## src/rtl/ttt_pkg.sv

```systemverilog
// Shared types for the TTT sweep controller: response encodings, output event record
// and sweep FSM states.
package ttt_pkg;

  // Event ids are carried at a fixed width so the FIFO record does not depend on NUM_PROCESSORS.
  localparam int EV_ID_BITS = 8;

  localparam logic [1:0] TSS_START = 2'b10;
  localparam logic [1:0] TSS_STOP  = 2'b01;

  typedef struct packed {
    logic [EV_ID_BITS-1:0] neuron;
    logic                  start;
  } ttt_event_t;

  typedef enum logic [1:0] {
    IDLE   = 2'd0,
    SWEEP  = 2'd1,
    DRAIN1 = 2'd2,
    DRAIN2 = 2'd3
  } sweep_state_e;

endpackage

```

## src/rtl/ttt_sweep_controller_if.sv

```systemverilog
// Token-event input stream and start/stop event output stream of the sweep controller.
interface ttt_sweep_controller_if #(
  parameter int NEW_TOKENS_BITS = 4,
  parameter int ID_BITS         = 4
);
  // Both streams: a beat transfers on a rising edge where valid and ready are both high;
  // the sender holds valid and payload stable until that edge, ready may change freely.
  logic                              ev_valid;
  logic                              ev_ready;
  logic [ID_BITS-1:0]                ev_neuron;
  logic                              ev_bad;
  logic signed [NEW_TOKENS_BITS-1:0] ev_weight;

  logic                              out_valid;
  logic                              out_ready;
  logic [ID_BITS-1:0]                out_neuron;
  logic                              out_start;

  modport master (
    output ev_valid, ev_neuron, ev_bad, ev_weight, out_ready,
    input  ev_ready, out_valid, out_neuron, out_start
  );

  modport slave (
    input  ev_valid, ev_neuron, ev_bad, ev_weight, out_ready,
    output ev_ready, out_valid, out_neuron, out_start
  );
endinterface

```

## src/rtl/ttt_event_fifo.sv

```systemverilog
// Synchronous FIFO of start/stop events; a push is taken when full if a pop
// happens on the same edge.
module ttt_event_fifo
  import ttt_pkg::*;
#(
  parameter int DEPTH = 4
) (
  input  logic       clk,
  input  logic       rst_n,
  input  logic       push,
  input  ttt_event_t push_data,
  input  logic       pop,
  output ttt_event_t head,
  output logic       full,
  output logic       empty
);
  localparam int AW = $clog2(DEPTH);

  ttt_event_t     mem [DEPTH];
  logic [AW:0]    wr_ptr;
  logic [AW:0]    rd_ptr;
  logic           wr_en;
  logic           rd_en;

  // Pointers carry one extra wrap bit so full and empty are distinguishable.
  assign empty = (wr_ptr == rd_ptr);
  assign full  = (wr_ptr[AW] != rd_ptr[AW]) && (wr_ptr[AW-1:0] == rd_ptr[AW-1:0]);
  assign rd_en = pop && !empty;
  assign wr_en = push && (!full || rd_en);
  assign head  = mem[rd_ptr[AW-1:0]];

  always_ff @(posedge clk or negedge rst_n) begin
    if (!rst_n) begin
      wr_ptr <= '0;
      rd_ptr <= '0;
    end else begin
      if (wr_en) wr_ptr <= wr_ptr + 1'b1;
      if (rd_en) rd_ptr <= rd_ptr + 1'b1;
    end
  end

  always_ff @(posedge clk) begin
    if (wr_en) mem[wr_ptr[AW-1:0]] <= push_data;
  end

endmodule

```

## src/rtl/ttt_sweep_controller.sv

```systemverilog
// Accumulates weighted token events per neuron, sweeps them into the time-multiplexed
// TTT core on each tick, and turns the core's delayed start/stop replies into events.
module ttt_sweep_controller
  import ttt_pkg::*;
#(
  parameter int NEW_TOKENS_BITS = 4,
  parameter int NUM_PROCESSORS  = 10,
  parameter int FIFO_DEPTH      = 4,
  parameter int ID_BITS         = $clog2(NUM_PROCESSORS + 1)
) (
  input  logic                              clock_fast,
  input  logic                              reset_n,
  input  logic                              tick,
  ttt_sweep_controller_if.slave             bus,
  output logic [ID_BITS-1:0]                neuron_id,
  output logic signed [NEW_TOKENS_BITS-1:0] new_good_tokens,
  output logic signed [NEW_TOKENS_BITS-1:0] new_bad_tokens,
  output logic                              clock_slow,
  input  logic [1:0]                        token_startstop,
  output logic [NUM_PROCESSORS-1:0]         token_active,
  output logic                              busy,
  output logic [2:0]                        err_flags,
  output sweep_state_e                      sweep_state
);
  localparam int NB = NEW_TOKENS_BITS;
  localparam logic [ID_BITS-1:0] IDLE_ID = ID_BITS'(NUM_PROCESSORS);
  localparam logic [ID_BITS-1:0] LAST_ID = ID_BITS'(NUM_PROCESSORS - 1);
  localparam logic signed [NB-1:0] TOK_MAX = {1'b0, {(NB-1){1'b1}}};
  localparam logic signed [NB-1:0] TOK_MIN = {1'b1, {(NB-1){1'b0}}};

  function automatic logic signed [NB-1:0] sat_add(input logic signed [NB-1:0] a,
                                                   input logic signed [NB-1:0] b);
    logic signed [NB:0] sum;
    sum = $signed({a[NB-1], a}) + $signed({b[NB-1], b});
    if (sum[NB] != sum[NB-1]) return sum[NB] ? TOK_MIN : TOK_MAX;
    return sum[NB-1:0];
  endfunction

  sweep_state_e         state;
  logic signed [NB-1:0] pending_good [NUM_PROCESSORS];
  logic signed [NB-1:0] pending_bad  [NUM_PROCESSORS];
  logic signed [NB-1:0] acc_good     [NUM_PROCESSORS];
  logic signed [NB-1:0] acc_bad      [NUM_PROCESSORS];
  logic                 ev_fire, ev_bad_id;
  logic                 load_en;
  logic [ID_BITS-1:0]   load_idx;
  logic [ID_BITS-1:0]   sr_id [2];
  logic [1:0]           sr_vld;
  logic                 resp_start, resp_stop, resp_illegal;
  logic                 fifo_push, fifo_pop, fifo_full, fifo_empty;
  ttt_event_t           fifo_in, fifo_head;

  assign bus.ev_ready = reset_n;
  assign ev_fire      = bus.ev_valid && bus.ev_ready && (bus.ev_neuron <  IDLE_ID);
  assign ev_bad_id    = bus.ev_valid && bus.ev_ready && (bus.ev_neuron >= IDLE_ID);
  assign sweep_state  = state;

  always_comb begin
    for (int i = 0; i < NUM_PROCESSORS; i++) begin
      acc_good[i] = pending_good[i];
      acc_bad[i]  = pending_bad[i];
      if (ev_fire && bus.ev_neuron == ID_BITS'(i)) begin
        if (bus.ev_bad) acc_bad[i]  = sat_add(pending_bad[i],  bus.ev_weight);
        else            acc_good[i] = sat_add(pending_good[i], bus.ev_weight);
      end
    end
  end

  // The neuron presented next cycle is read (with this cycle's event folded in) and cleared
  // on this edge, so an event arriving while it is on the bus lands in the next sweep.
  always_comb begin
    load_en  = 1'b0;
    load_idx = '0;
    if (state == IDLE) begin
      load_en = tick;
    end else if (state == SWEEP && neuron_id != LAST_ID) begin
      load_en  = 1'b1;
      load_idx = neuron_id + 1'b1;
    end
  end

  always_ff @(posedge clock_fast or negedge reset_n) begin
    if (!reset_n) begin
      for (int i = 0; i < NUM_PROCESSORS; i++) begin
        pending_good[i] <= '0;
        pending_bad[i]  <= '0;
      end
    end else begin
      for (int i = 0; i < NUM_PROCESSORS; i++) begin
        if (load_en && load_idx == ID_BITS'(i)) begin
          pending_good[i] <= '0;
          pending_bad[i]  <= '0;
        end else begin
          pending_good[i] <= acc_good[i];
          pending_bad[i]  <= acc_bad[i];
        end
      end
    end
  end

  always_ff @(posedge clock_fast or negedge reset_n) begin
    if (!reset_n) begin
      state           <= IDLE;
      neuron_id       <= IDLE_ID;
      new_good_tokens <= '0;
      new_bad_tokens  <= '0;
      clock_slow      <= 1'b0;
      busy            <= 1'b0;
    end else begin
      case (state)
        IDLE: if (tick) begin
          state      <= SWEEP;
          clock_slow <= 1'b1;
          busy       <= 1'b1;
        end
        SWEEP:  if (neuron_id == LAST_ID) state <= DRAIN1;
        DRAIN1: state <= DRAIN2;
        DRAIN2: begin
          state      <= IDLE;
          clock_slow <= 1'b0;
          busy       <= 1'b0;
        end
        default: state <= IDLE;
      endcase
      if (load_en) begin
        neuron_id       <= load_idx;
        new_good_tokens <= acc_good[load_idx];
        new_bad_tokens  <= acc_bad[load_idx];
      end else begin
        neuron_id       <= IDLE_ID;
        new_good_tokens <= '0;
        new_bad_tokens  <= '0;
      end
    end
  end

  // The core answers two cycles after an id is presented; only that cycle is meaningful.
  assign resp_start   = sr_vld[1] && (token_startstop == TSS_START);
  assign resp_stop    = sr_vld[1] && (token_startstop == TSS_STOP);
  assign resp_illegal = sr_vld[1] && (token_startstop == 2'b11);
  assign fifo_push    = resp_start || resp_stop;
  assign fifo_pop     = bus.out_valid && bus.out_ready;
  assign fifo_in.neuron = EV_ID_BITS'(sr_id[1]);
  assign fifo_in.start  = resp_start;

  always_ff @(posedge clock_fast or negedge reset_n) begin
    if (!reset_n) begin
      sr_id[0]     <= '0;
      sr_id[1]     <= '0;
      sr_vld       <= '0;
      token_active <= '0;
      err_flags    <= '0;
    end else begin
      sr_id[0]  <= neuron_id;
      sr_id[1]  <= sr_id[0];
      sr_vld[0] <= (neuron_id < IDLE_ID);
      sr_vld[1] <= sr_vld[0];
      if (fifo_push) token_active[sr_id[1]] <= resp_start;
      if (tick && state != IDLE)                err_flags[0] <= 1'b1;
      if (fifo_push && fifo_full && !fifo_pop)  err_flags[1] <= 1'b1;
      if (ev_bad_id || resp_illegal)            err_flags[2] <= 1'b1;
    end
  end

  ttt_event_fifo #(.DEPTH(FIFO_DEPTH)) u_fifo (
    .clk       (clock_fast),
    .rst_n     (reset_n),
    .push      (fifo_push),
    .push_data (fifo_in),
    .pop       (fifo_pop),
    .head      (fifo_head),
    .full      (fifo_full),
    .empty     (fifo_empty)
  );

  assign bus.out_valid  = !fifo_empty;
  assign bus.out_neuron = fifo_head.neuron[ID_BITS-1:0];
  assign bus.out_start  = fifo_head.start;

endmodule

```

## src/flat_wrapper.sv

```systemverilog
// flat-port wrapper written by rule: the top's interface ports become plain ports
module ttt_sweep_controller_flat import ttt_pkg::*;
#(
  parameter int NEW_TOKENS_BITS = 4,
  parameter int NUM_PROCESSORS  = 10,
  parameter int FIFO_DEPTH      = 4,
  parameter int ID_BITS         = $clog2(NUM_PROCESSORS + 1)
)
  (clock_fast, reset_n, tick, neuron_id, new_good_tokens, new_bad_tokens, clock_slow, token_startstop, token_active, busy, err_flags, sweep_state, bus_ev_valid, bus_ev_neuron, bus_ev_bad, bus_ev_weight, bus_out_ready, bus_ev_ready, bus_out_valid, bus_out_neuron, bus_out_start);
  ttt_sweep_controller_if #(.NEW_TOKENS_BITS(NEW_TOKENS_BITS), .ID_BITS(ID_BITS)) bus_i ();
  input  logic clock_fast;
  input  logic reset_n;
  input  logic tick;
  output logic [ID_BITS-1:0] neuron_id;
  output logic signed [NEW_TOKENS_BITS-1:0] new_good_tokens;
  output logic signed [NEW_TOKENS_BITS-1:0] new_bad_tokens;
  output logic clock_slow;
  input  logic [1:0] token_startstop;
  output logic [NUM_PROCESSORS-1:0] token_active;
  output logic busy;
  output logic [2:0] err_flags;
  output sweep_state_e sweep_state;
  input wire logic [$bits(bus_i.ev_valid)-1:0] bus_ev_valid;
  input wire logic [$bits(bus_i.ev_neuron)-1:0] bus_ev_neuron;
  input wire logic [$bits(bus_i.ev_bad)-1:0] bus_ev_bad;
  input wire logic [$bits(bus_i.ev_weight)-1:0] bus_ev_weight;
  input wire logic [$bits(bus_i.out_ready)-1:0] bus_out_ready;
  output wire logic [$bits(bus_i.ev_ready)-1:0] bus_ev_ready;
  output wire logic [$bits(bus_i.out_valid)-1:0] bus_out_valid;
  output wire logic [$bits(bus_i.out_neuron)-1:0] bus_out_neuron;
  output wire logic [$bits(bus_i.out_start)-1:0] bus_out_start;
  assign bus_i.ev_valid = bus_ev_valid;
  assign bus_i.ev_neuron = bus_ev_neuron;
  assign bus_i.ev_bad = bus_ev_bad;
  assign bus_i.ev_weight = bus_ev_weight;
  assign bus_i.out_ready = bus_out_ready;
  assign bus_ev_ready = bus_i.ev_ready;
  assign bus_out_valid = bus_i.out_valid;
  assign bus_out_neuron = bus_i.out_neuron;
  assign bus_out_start = bus_i.out_start;
  ttt_sweep_controller #(.NEW_TOKENS_BITS(NEW_TOKENS_BITS), .NUM_PROCESSORS(NUM_PROCESSORS), .FIFO_DEPTH(FIFO_DEPTH), .ID_BITS(ID_BITS)) u_core (.clock_fast(clock_fast), .reset_n(reset_n), .tick(tick), .bus(bus_i), .neuron_id(neuron_id), .new_good_tokens(new_good_tokens), .new_bad_tokens(new_bad_tokens), .clock_slow(clock_slow), .token_startstop(token_startstop), .token_active(token_active), .busy(busy), .err_flags(err_flags), .sweep_state(sweep_state));
endmodule
```

## config.mk

```make
export PLATFORM = asap7
export DESIGN_NAME = ttt_sweep_controller_flat
export DESIGN_NICKNAME = d
export VERILOG_FILES = /design/src/rtl/ttt_pkg.sv /design/src/rtl/ttt_sweep_controller_if.sv /design/src/rtl/ttt_event_fifo.sv /design/src/rtl/ttt_sweep_controller.sv /design/src/flat_wrapper.sv
export SDC_FILE = /design/constraint.sdc
export NUM_CORES = 1
export LEC_CHECK = 0
export BUFFER_PORTS_ARGS = -buffer_cell BUFx2_ASAP7_75t_R
export CAP_MARGIN = 25
export CELL_PAD_IN_SITES_DETAIL_PLACEMENT = 0
export CELL_PAD_IN_SITES_GLOBAL_PLACEMENT = 2
export CORE_MARGIN = 1
export CORE_UTILIZATION = 46
export CORNER = BC
export CTS_CLUSTER_SIZE = 20
export DETAILED_ROUTE_END_ITERATION = 10
export GPL_TIMING_DRIVEN = 1
export PLACE_DENSITY = 0.86
export SYNTH_ARGS = -nofsm -noshare
export SYNTH_HDL_FRONTEND = slang
export SYNTH_SLANG_ARGS = --single-unit
```

## constraint.sdc

```tcl
# times in ps, capacitances in fF
create_clock -name clock_fast -period 740 [get_ports clock_fast]
set_input_delay 37 -clock clock_fast [delete_from_list [all_inputs] [get_ports clock_fast]]
set_output_delay 37 -clock clock_fast [all_outputs]
set_load 2 [all_outputs]
```

==> results of run 1 <==
[layer usage]
layer  part of all wire  vias to the layer above  global-route usage
M6                    0                        0                   0
M1                    -                     4207                   -
M4                0.096                       71              0.0278
M7                    0                        -                   0
M2                 0.39                     6790               0.264
M3                 0.50                      711               0.224
M5                0.017                        0              0.0218
[power groups by stage]
stage | Combinational, mW | Clock [mW] | Sequential, mW
6_report | 0.935 | 0.291 | 0.551
5_1_grt | 0.975 | 0.304 | 0.560
4_1_cts | 0.933 | 0.294 | 0.552
3_5_place_dp | 0.931 | 0 | 0.558
3_3_place_gp | 0.928 | 0 | 0.558
2_1_floorplan | 0.829 | 0 | 0.527
[kinds of logic (layout without fill, tap and decap cells)]
group,count (synthesis),after routing
AO/OA/AOI/OAI,370,370
XOR/XNOR,35,35
adder cells (fa/ha/maj),47,47
buffers and inverters,194,232
flip-flops,144,144
other,1,124
AND/OR/NAND/NOR,397,397
[worst paths after layout]
path,start,cells past startpoint,endpoint,slack [ps]
max in group asynchronous,reset_n,4,u_core.neuron_id[1],600
hold / removal,token_startstop[0],3,u_core.err_flags[2],5
hold reg to reg,u_core.sr_id[7],1,u_core.fifo_in[4],29
setup reg to reg,u_core.pending_good[37],11,u_core.new_good_tokens[2],391
min in group asynchronous,reset_n,3,u_core.pending_bad[8],15
setup / recovery,bus_ev_weight[0],13,u_core.new_good_tokens[2],332
[area by class of cell]
type	instances	area share
clock buffer	20	0.0222
clock inverter	12	0.00802
inverter	135	0.0348
multi-input combinational	849	0.546
sequential	144	0.306
tap	136	0.0230
tie	124	0.0314
timing repair buffer	65	0.0285
[flip-flops by register name (all words and copies together), names as in the netlist]
signal                  count
u_core.u_fifo.rd_ptr        3
u_core.pending_good        40
u_core.clock_slow           1
u_core.sweep_state          2
u_core.neuron_id            4
u_core.pending_bad         40
u_core.new_good_tokens      4
u_core.new_bad_tokens       4
u_core.err_flags            3
u_core.u_fifo.wr_ptr        3
u_core.sr_id                4
u_core.u_fifo.mem          20
u_core.fifo_in              4
u_core.sr_vld               2
u_core.token_active        10
[critical path, cell delays in order]
cell and delay (ps):
BUFx2 32, INVx1 79, OA22x2 43, AO221x1 31
AND2x2 21, FAx1 64, NAND2x1 25, AND3x1 20
AO221x1 25, OA21x2 17, OA211x2 20, AOI221x1 12
AO221x1 24
[placed cells by master (no fill, tap or decap), drive strengths merged, types with 17 or more instances in the layout]
cell type / netlist / final
INV: 135 / 146
DFFASRHQN: 124 / 124
TIEHI: 1 / 124
NAND2: 108 / 108
AND2: 91 / 91
OA21: 88 / 88
BUF: 59 / 85
AO21: 66 / 66
NOR2: 57 / 57
OA211: 41 / 41
FA: 40 / 40
OR2: 38 / 38
AND3: 36 / 36
OAI21: 33 / 33
OR3: 30 / 30
AOI21: 26 / 26
XNOR2: 22 / 22
OA22: 20 / 20
DFFHQN: 20 / 20
AO221: 19 / 19
AO22: 17 / 17
[per-stage QoR]
stage          utilization  setup slack [ps]  cells  hold WS [ps]
3_3_place_gp         0.493               290   1447          31.0
6_report             0.510               332   1485          5.40
5_1_grt              0.510               326   1485          2.34
3_5_place_dp         0.493               279   1447          31.1
2_1_floorplan            -               372   1311          11.2
4_1_cts              0.510               343   1485          1.65
==> results.md, run 1 <==
- Outcome: finished, final reports clean
- Share of cells above drive strength 1: 0.325
- Die X-Extent: ~21 um
- Fraction of registers with async set/reset: 0.861
- Power Density: around 10000 mW/mm^2
- Number of global-route vias before repair: 10412
- Pre-antenna DRT Iters: 4
- FILL cells: 1837
- F_max: around 2500 MHz
- Grt total ovfl: 0
- Min-delay worst type: in -> reg
- Die area: about 420 um^2
- Residual DRC: 0
- DP Area: approximately 170 um^2
- Synth top cells by count: 130 x INVx1, 124 x DFFASRHQNx1, 107 x NAND2x1
- Wire length per cell: roughly 2.6 um
- Clock buffer depth: 2
- Total of max-cap violations: 0
- Antenna cells: 0
- Synth top area share: 0.298
- Peak supply drop: 2.23 mV
- Later-pin clock latency in the skew report: 65 ps
- Placed wire-length estimate: roughly 2800 um
- Core region area: roughly 340 um^2
- I/O pin count: between 50 and 60
- IO Port Bufs: roughly 50
- CTS Buf Count: 17
- M2 Wirelength: 1500 um
- Seq pwr share: 0.310
- Area occupied by multi-input gates: approximately 94 um^2
- Placer Congestion: about 0.62
- Starting Density: 0.466
- Sw Share: 0.422
- Sequential cell area fraction in the yosys report: 0.334
- Largest area contributor in the netlist: DFFASRHQNx1
- Clock skew: between 4 and 5 ps
- Post-Synthesis Cells: 1188
- Final Total Pwr: approximately 1.8 mW
- Leakage: between 90 and 100 nW
- CTS tree: done
- Setup violations, final: 0
- RSZ-0062 raised after global routing: false
- Worst-path maximum fanout: 24
- Register area: 52.8 um^2
- Final Max Tran Viols: 0
- Synth area leaders: DFFASRHQNx1 30%, NAND2x1 5.9%, OA21x2 5.7%, FAx1 5.2%, AND2x2 5.0%
- Post-route antenna net violation count: 0
- Clock tree sinks: 144
- DRT iter0 DRCs: 303
- Cts hold-fix bufs: 6
- XOR/XNOR share of the synthesized area: 0.0355
- Pin count of the biggest net entering global routing: 68
- Die height: just over 20 um
- Synth unique cells: 46
- Clock root buffer: BUFx4
- GRT Overall Usage: 0.110
- Final Cell Area: around 170 um^2
- Post-synthesis compound-gate area fraction: 0.279
- Logic gate share of total power: 0.526
- Minimum clock period: roughly 410 ps
- Synth Flop Type: DFFASRHQNx1
- Synth Register Bits: about 140
- H-Tree Depth: 4
- Int Power: just over 1 mW
- Clk network pwr share: 0.164
- Vias per cell: 7.93
- Nets: approximately 1400
- Data required time of the worst path: around 800 ps
- Setup TNS Final: 0 ps
- Clock transition at path regs: about 12 ps
- Largest family of logic cells by synthesized area: compound AO/OA/AOI/OAI gates
- Post-synthesis adder-cell area fraction: 0.0575
- Critical path type: in -> reg
- Synth warn: 1
- Vias: between 10000 and 15000
- Fin crit share: 0.551
- Cell with the most instances after synthesis: INVx1
- Post-CTS setup buffers: 0
- Crit path launch type: input port
- Layout area overhead: 9.36%
- Simple logic cell fraction of the synthesized area: 0.226
- Post-synthesis area per instance: roughly 0.13 um^2
- First-pass GRT wire length: approximately 5900 um
- Psw: about 0.75 mW
- Syn Std Cell Area: between 150 and 200 um^2
- Slew margin rel.: 0.487
- Critical Path AT: ~460 ps
- Wire length on M4: around 370 um
- Least-Margin Pin Slew: around 160 ps
- Resize count post-CTS: 0
- Drt total wl: slightly below 4000 um
- # rows: 68
- Critical path endpoint category: flop
- Final hold violations: 0
- WL M3: between 1500 and 2000 um
(Power assumes the default switching activity.)
==> run 2, diff against run 1 <==
--- a/config.mk
+++ b/config.mk
@@ -5,17 +5,18 @@
 export SDC_FILE = /design/constraint.sdc
 export NUM_CORES = 1
 export LEC_CHECK = 0
+export ABC_AREA = 1
 export BUFFER_PORTS_ARGS = -buffer_cell BUFx2_ASAP7_75t_R
 export CAP_MARGIN = 25
 export CELL_PAD_IN_SITES_DETAIL_PLACEMENT = 0
 export CELL_PAD_IN_SITES_GLOBAL_PLACEMENT = 2
 export CORE_MARGIN = 1
-export CORE_UTILIZATION = 46
+export CORE_UTILIZATION = 42
 export CORNER = BC
 export CTS_CLUSTER_SIZE = 20
 export DETAILED_ROUTE_END_ITERATION = 10
 export GPL_TIMING_DRIVEN = 1
-export PLACE_DENSITY = 0.86
+export PLACE_DENSITY = 0.8
 export SYNTH_ARGS = -nofsm -noshare
 export SYNTH_HDL_FRONTEND = slang
 export SYNTH_SLANG_ARGS = --single-unit
==> constraint.sdc (replaced) <==
# times in ps, capacitances in fF
create_clock -name clock_fast -period 395 [get_ports clock_fast]
set_input_delay 19.75 -clock clock_fast [delete_from_list [all_inputs] [get_ports clock_fast]]
set_output_delay 19.75 -clock clock_fast [all_outputs]
set_load 2 [all_outputs]
==> run 2 against run 1 <==
  * First-iteration DRC count fell by 21%
  * Count of clock-buffer cells in the layout increased by 2
  * Worst hold slack better by 0.48 ps
  * Design area increased by 8.2%
  * Critical path depth decreased by 5
  * Largest power group unchanged
==> results.md, run 2 <==
- Outcome: finished, final reports clean
- Grt total ovfl: 0 (unchanged)
- Critical path endpoint category: flop
- Sequential cell area fraction in the yosys report: 0.315 (-0.0195)
- H-Tree Depth: 4 (unchanged)
- Sw Share: 0.437 (+0.0150)
- Later-pin clock latency in the skew report: 67 ps (+3 ps)
- IO Port Bufs: 51 (unchanged)
- CTS Buf Count: 17 (unchanged)
- Clock tree sinks: 144 (unchanged)
- Placed wire-length estimate: 2890 um (+1.5%)
- Minimum clock period: slightly below 300 ps
- Slew margin rel.: 0.613 (+0.126)
- Power Density: 15700 mW/mm^2 (+52%)
- Setup TNS Final: 0 ps (unchanged)
- Critical Path AT: 343 ps (-120 ps)
- Die area: 483 um^2 (+15%)
- Crit path launch type: flop
- Clock transition at path regs: 12 ps (about the same)
- Setup violations, final: 0 (unchanged)
- Placed cell count: 1587 (+9.7%)
- RSZ-0062 raised after global routing: false
- Most frequent cells in the layout: 193 x NOR2x1, 190 x INVx1, 124 x DFFASRHQNx1, 124 x TIEHIx1, 123 x NAND2x1
- CTS tree: done
- Total of max-cap violations: 0 (unchanged)
- Crit-path slowest cell: DFFASRHQNx1
- First-pass GRT wire length: 5860 um (about the same)
- Least-Margin Pin Slew: 124 ps (-40.3 ps)
- Crit path setup slack, layout: 104 ps (-228 ps)
- Synth area leaders: DFFASRHQNx1 28%, NOR2x1 10%, OAI21x1 7.4%, NAND2x1 6.4%, AOI21x1 6.1%
- Residual DRC: 0 (unchanged)
- Post-Synthesis Cells: 1289 (+8.5%)
- Syn Std Cell Area: 168 um^2 (+6.2%)
- Number of global-route vias before repair: 10380 (-0.31%)
- Clock buffer depth: 2 (unchanged)
- Drt total wl: 3830 um (-0.62%)
- Hold_ws: 5.88 ps (+0.476 ps)
- Worst-path maximum fanout: 11 (-54%)
- Logic gate share of total power: 0.497 (-0.029)
- Post-synthesis area per instance: 0.130 um^2 (-2.1%)
- Final Core Density: 0.476 (-0.0335)
- Delay-heaviest family, CP: simple AND/OR/NAND/NOR gates
- Placer Congestion: 0.590 (-5.3%)
- Final Cell Area: 187 um^2 (+8.2%)
- Die height: 22.0 um (+7.1%)
- FILL cells: 2138 (+16%)
- Synth top cells by count: 193 x NOR2x1, 190 x INVx1, 124 x DFFASRHQNx1
- Commonest non-fill, non-tap cell in the layout: NOR2x1
- Nets: 1536 (+10%)
- Worst setup path start: u_core.sweep_state[0]
- Fin crit share: 0.737
- # rows: 73 (+7.4%)
- Final Total Pwr: 2.93 mW (+65%)
- Vias per cell: 7.04 (-11%)
- Int Power: 1.65 mW (+61%)
- Synth unique cells: 43 (-6.5%)
- Fraction of registers with async set/reset: 0.861 (unchanged)
- Finished Layout Cells: 1639 (+10%)
- Peak supply drop: 5.39 mV (+140%)
- Data required time of the worst path: 447 ps (-348 ps)
- Synth Register Bits: 144 (unchanged)
- Vias: 11536 (-2.1%)
- Post-CTS setup buffers: 0 (unchanged)
- Clock root buffer: BUFx4
- F_max: 3430 MHz
- Share of cells above drive strength 1: 0.207 (-0.118)
- Antenna cells: 0 (unchanged)
- GRT Overall Usage: 0.0994 (-0.0110)
- Pin count of the biggest net entering global routing: 79 (+16%)
- CP bufs+invs: 4 (+2)
- Min-delay worst type: in -> reg
- Largest area contributor in the netlist: DFFASRHQNx1
- Seq pwr share: 0.288 (-0.022)
- Pre-CTS setup slack: 84.8 ps (-194 ps)
- CP Cell Sequence: INVx3 -> AND3x1 -> INVx1 -> OAI21x1 -> INVx2 -> AND3x4 -> INVx3 -> AND3x2
- Clk network pwr share: 0.215 (+0.051)
- Clock skew: 5.11 ps (+0.606 ps)
- DP Area: 179 um^2 (+7.0%)
- Slowest stage delay, CP: 61 ps (-18 ps)
- CP most frequent cell: INVx3
- I/O pin count: 52 (unchanged)
- Wire length per cell: 2.34 um (-10%)
- Starting Density: 0.427 (-0.0388)
- Cell with the most instances after synthesis: NOR2x1
- Synth warn: 1 (unchanged)
- Final Max Tran Viols: 0 (unchanged)
- Synth Flop Type: DFFASRHQNx1
- Cts hold-fix bufs: 20 (+14)
- Synth top area share: 0.280 (-0.0173)
- Die X-Extent: 22.0 um (+7.1%)
- DRT iter0 DRCs: 239 (-21%)
- Psw: 1.28 mW (+71%)
- Leakage: 101 nW (+4.3%)
- Layout area overhead: 11.4%
- Resize count post-CTS: 0 (unchanged)
- Worst hold start: tick
- Final hold violations: 0 (unchanged)
- Critical path type: reg -> reg
- Pre-antenna DRT Iters: 3 (-1)
- RR Startpoint: u_core.sweep_state[0]
- Core region area: 393 um^2 (+16%)
- Post-route antenna net violation count: 0 (unchanged)
## run 2: layout make-up
| type | count | area [um^2] | share of cell area |
|---|---|---|---|
| clock buffers | 22 | 4.83 | 0.0258 |
| tie cells | 124 | 5.42 | 0.0290 |
| flip-flops and latches | 144 | 52.8 | 0.283 |
| clock inverters | 10 | 1.84 | 0.00983 |
| multi-input cells | 895 | 101 | 0.541 |
| repair buffers | 90 | 7.09 | 0.0379 |
| well taps | 146 | 4.26 | 0.0228 |
| inverters | 208 | 9.48 | 0.0507 |
## run 2: path summary, 6_finish.rpt
check | to | slack (ps) | cells after the start
worst max register to register | u_core.pending_bad[38] | 104 | 8
worst min-delay path | u_core.sweep_state[0] | 6 | 6
max in group asynchronous | u_core.neuron_id[1] | 324 | 5
worst min register to register | u_core.fifo_in[1] | 27 | 1
min in group asynchronous | u_core.pending_good[11] | 10 | 5
worst max-delay path | u_core.pending_bad[38] | 104 | 8
## run 2: power by group through the flow
| stage | Clock (mW) | Combinational, mW | Sequential [mW] |
|---|---|---|---|
| after floorplan | 0 | 1.29 | 0.829 |
| after global placement | 0 | 1.45 | 0.857 |
| after detailed placement | 0 | 1.46 | 0.857 |
| after CTS | 0.639 | 1.46 | 0.846 |
| after global routing | 0.659 | 1.53 | 0.856 |
| final | 0.629 | 1.46 | 0.845 |
## run 2: worst min-delay path: stages
cell and delay [ps]:
BUFx2 10, BUFx2 12, BUFx2 12, BUFx2 14, OAI21x1 9, NAND2x1 7
## run 2: cell families after synthesis
family / after synthesis / synth area share
adder cells (fa/ha/maj): 40 / 0.0487
AND/OR/NAND/NOR: 463 / 0.269
AO/OA/AOI/OAI: 327 / 0.224
flip-flops: 144 / 0.315
buffers and inverters: 249 / 0.0815
XOR/XNOR: 65 / 0.0621
other: 1 / 0.000261
## run 2: metal layers
metal  vias up  track usage  routed length [um]
M1        4276            -                   -
M2        6729        0.242                1650
M6           0            0                   0
M5           0       0.0231                  73
M4          68       0.0243                 224
M7           -            0                   0
M3         463        0.196                1880
==> run 3, diff against run 2 <==
--- a/config.mk
+++ b/config.mk
@@ -5,18 +5,18 @@
 export SDC_FILE = /design/constraint.sdc
 export NUM_CORES = 1
 export LEC_CHECK = 0
-export ABC_AREA = 1
+export ABC_AREA = 0
 export BUFFER_PORTS_ARGS = -buffer_cell BUFx2_ASAP7_75t_R
 export CAP_MARGIN = 25
 export CELL_PAD_IN_SITES_DETAIL_PLACEMENT = 0
 export CELL_PAD_IN_SITES_GLOBAL_PLACEMENT = 2
 export CORE_MARGIN = 1
-export CORE_UTILIZATION = 42
+export CORE_UTILIZATION = 38
 export CORNER = BC
 export CTS_CLUSTER_SIZE = 20
 export DETAILED_ROUTE_END_ITERATION = 10
 export GPL_TIMING_DRIVEN = 1
-export PLACE_DENSITY = 0.8
+export PLACE_DENSITY = 0.76
 export SYNTH_ARGS = -nofsm -noshare
 export SYNTH_HDL_FRONTEND = slang
 export SYNTH_SLANG_ARGS = --single-unit
==> constraint.sdc (replaced) <==
# times in ps, capacitances in fF
create_clock -name clock_fast -period 240 [get_ports clock_fast]
set_input_delay 12 -clock clock_fast [delete_from_list [all_inputs] [get_ports clock_fast]]
set_output_delay 12 -clock clock_fast [all_outputs]
set_load 2 [all_outputs]
==> run 3 against run 2 <==
  * Sequential power is 87% higher
  * Critical endpoint is now u_core.new_good_tokens[0]
  * Worst hold slack lost 0.84 ps
  * Via count is 13% higher
  * Design area rose by 6.6%
  * Power increased by 110%
  * Largest power group unchanged
  * The flow now finishes with violations (negative setup slack)
  * Highest routed layer unchanged
==> results.md, run 3 (synthesis results as in run 1) <==
- Final Core Density: 0.483 (+0.00743)
- Vias per cell: 7.37 (+4.8%)
- Slew margin rel.: 0.384 (-0.229)
- Grt total ovfl: 0 (unchanged)
- Commonest non-fill, non-tap cell in the layout: BUFx3
- M2 Wirelength: 1730 um (+4.8%)
- Clock transition at path regs: 13 ps (about the same)
- Min-delay worst type: in -> reg
- Die height: 22.4 um (+1.8%)
- Final Cell Area: 199 um^2 (+6.6%)
- # rows: 75 (+2.7%)
- Clock buffer depth: 2 (unchanged)
- Fin crit share: 1.24 (+0.507)
- FILL cells: 2232 (+4.4%)
- Clock root buffer: BUFx4
- Drt total wl: 4370 um (+14%)
- Number of global-route vias before repair: 11521 (+11%)
- F_max: 3350 MHz (-2.5%)
- DP Area: 189 um^2 (+5.7%)
- Data required time of the worst path: 300 ps (-147 ps)
- Minimum clock period: 298 ps (+7.32 ps)
- Pre-antenna DRT Iters: 4 (+1)
- Pin count of the biggest net entering global routing: 92 (+16%)
- Post-route antenna net violation count: 0 (unchanged)
- CTS Buf Count: 17 (unchanged)
- Antenna cells: 0 (unchanged)
- DRT iter0 DRCs: 259 (+8.4%)
- Worst reg-to-reg setup slack: -58 ps (-162 ps)
- Crit path launch type: flop
- Starting Density: 0.383 (-0.0439)
- Core region area: 412 um^2 (+5.0%)
- Peak supply drop: 11.1 mV (+110%)
- Die area: 501 um^2 (+3.7%)
- Failing checks: negative setup slack
- GRT Overall Usage: 0.107 (+0.00745)
- Outcome: finished, violations left
- Setup violations, final: 13 (+13)
- Most frequent cells in the layout: 241 x BUFx3, 124 x DFFASRHQNx1, 124 x TIEHIx1, 121 x INVx1, 106 x NAND2x1
- Later-pin clock latency in the skew report: 68 ps (about the same)
- Share of cells above drive strength 1: 0.448 (+0.241)
- Crit path setup slack, layout: -58.5 ps (-162 ps)
- I/O pin count: 52 (unchanged)
- IO Port Bufs: 51 (unchanged)
- Clock tree sinks: 144 (unchanged)
- Placed cell count: 1693 (+6.7%)
- Final Total Pwr: 6.27 mW (+110%)
- First-pass GRT wire length: 6560 um (+12%)
- Finished Layout Cells: 1769 (+7.9%)
- Worst-path maximum fanout: 3 (-8)
- Clock skew: 5.90 ps (+0.783 ps)
- Final Max Tran Viols: 0 (unchanged)
- Placed wire-length estimate: 3450 um (+19%)
- Die X-Extent: 22.4 um (+1.8%)
- Critical path endpoint category: flop
- CTS tree: done
- Final hold violations: 0 (unchanged)
- Worst-case reg-to-reg path depth: 12 (+4)
- Worst Hold Depth: 5 (-1)
- Wire length on M4: 346 um (+54%)
- Nets: 1662 (+8.2%)
- Wire length per cell: 2.47 um (+5.8%)
- Layout area overhead: 26.1%
- WL M3: 2230 um (+18%)
- Hold_ws: 5.04 ps (-0.843 ps)
- Vias: 13045 (+13%)
- Leakage: 124 nW (+22%)
- Power Density: 31500 mW/mm^2 (+100%)
- Residual DRC: 0 (unchanged)
- RSZ-0062 raised after global routing: true
- Placer Congestion: 0.602 (+2.0%)
- H-Tree Depth: 4 (unchanged)
- Critical path type: reg -> reg
- Total of max-cap violations: 0 (unchanged)
- Least-Margin Pin Slew: 197 ps (+73.3 ps)
- Critical Path AT: 358 ps (+15 ps)
[run 3: layer usage]
metal / part of all wire / up-vias / track usage
M1: - / 4745 / -
M2: 0.40 / 7547 / 0.252
M3: 0.51 / 683 / 0.222
M4: 0.079 / 70 / 0.0253
M5: 0.016 / 0 / 0.0200
M6: 0 / 0 / 0
M7: 0 / - / 0
[run 3: path summary, 6_finish.rpt]
check | startpoint | endpoint
max in group asynchronous | reset_n | u_core.neuron_id[3]
min | bus_out_ready | u_core.u_fifo.rd_ptr[1]
min in group asynchronous | reset_n | u_core.pending_bad[7]
min reg2reg | u_core.sr_id[4] | u_core.fifo_in[1]
max | u_core.pending_good[37] | u_core.new_good_tokens[0]
max reg2reg | u_core.pending_good[37] | u_core.new_good_tokens[0]
[run 3: timing repair]
item | in CTS | in global routing
endpoints found under the hold margin | 48 | 0
pin swaps | 10 | 11
setup buffers | 9 | 11
setup endpoints to repair | 18 | 32
hold buffers | 25 | 0
resized for setup | 7 | 6
[run 3: where the power goes]
group / total (mW) / leakage (nW) / switching [mW] / internal, mW
logic: 3.69 / 101 / 1.81 / 1.88
registers: 1.58 / 17.0 / 0.250 / 1.33
clock network: 0.996 / 5.19 / 0.427 / 0.568
[run 3: worst max-delay path: stages (launching register included)]
cell	delay [ps]
DFFASRHQNx1	43
OA22x2	21
AO221x1	24
AND2x2	17
FAx1	41
BUFx3	19
NAND2x1	11
BUFx3	16
AND5x1	32
OAI21x1	9
AO21x1	16
OA21x2	16
AO222x2	27
[run 3: layout make-up]
| class | instances | area, um^2 | share of cell area |
|---|---|---|---|
| clock buffers | 21 | 4.53 | 0.0228 |
| clock inverters | 11 | 1.90 | 0.00951 |
| inverters | 135 | 6.20 | 0.0311 |
| multi-input cells | 849 | 94.7 | 0.475 |
| flip-flops and latches | 144 | 52.8 | 0.265 |
| well taps | 150 | 4.37 | 0.0219 |
| tie cells | 124 | 5.42 | 0.0272 |
| repair buffers | 335 | 29.3 | 0.147 |
[run 3: metrics by stage]
| step | worst slack [ps] | setup TNS (ps) |
|---|---|---|
| 5_1_grt | -65.9 | -456 |
| 4_1_cts | -52.8 | -291 |
| 2_1_floorplan | -75.2 | -318 |
| 6_report | -58.5 | -324 |
| 3_5_place_dp | -68.6 | -1170 |
| 3_3_place_gp | -66.7 | -1072 |
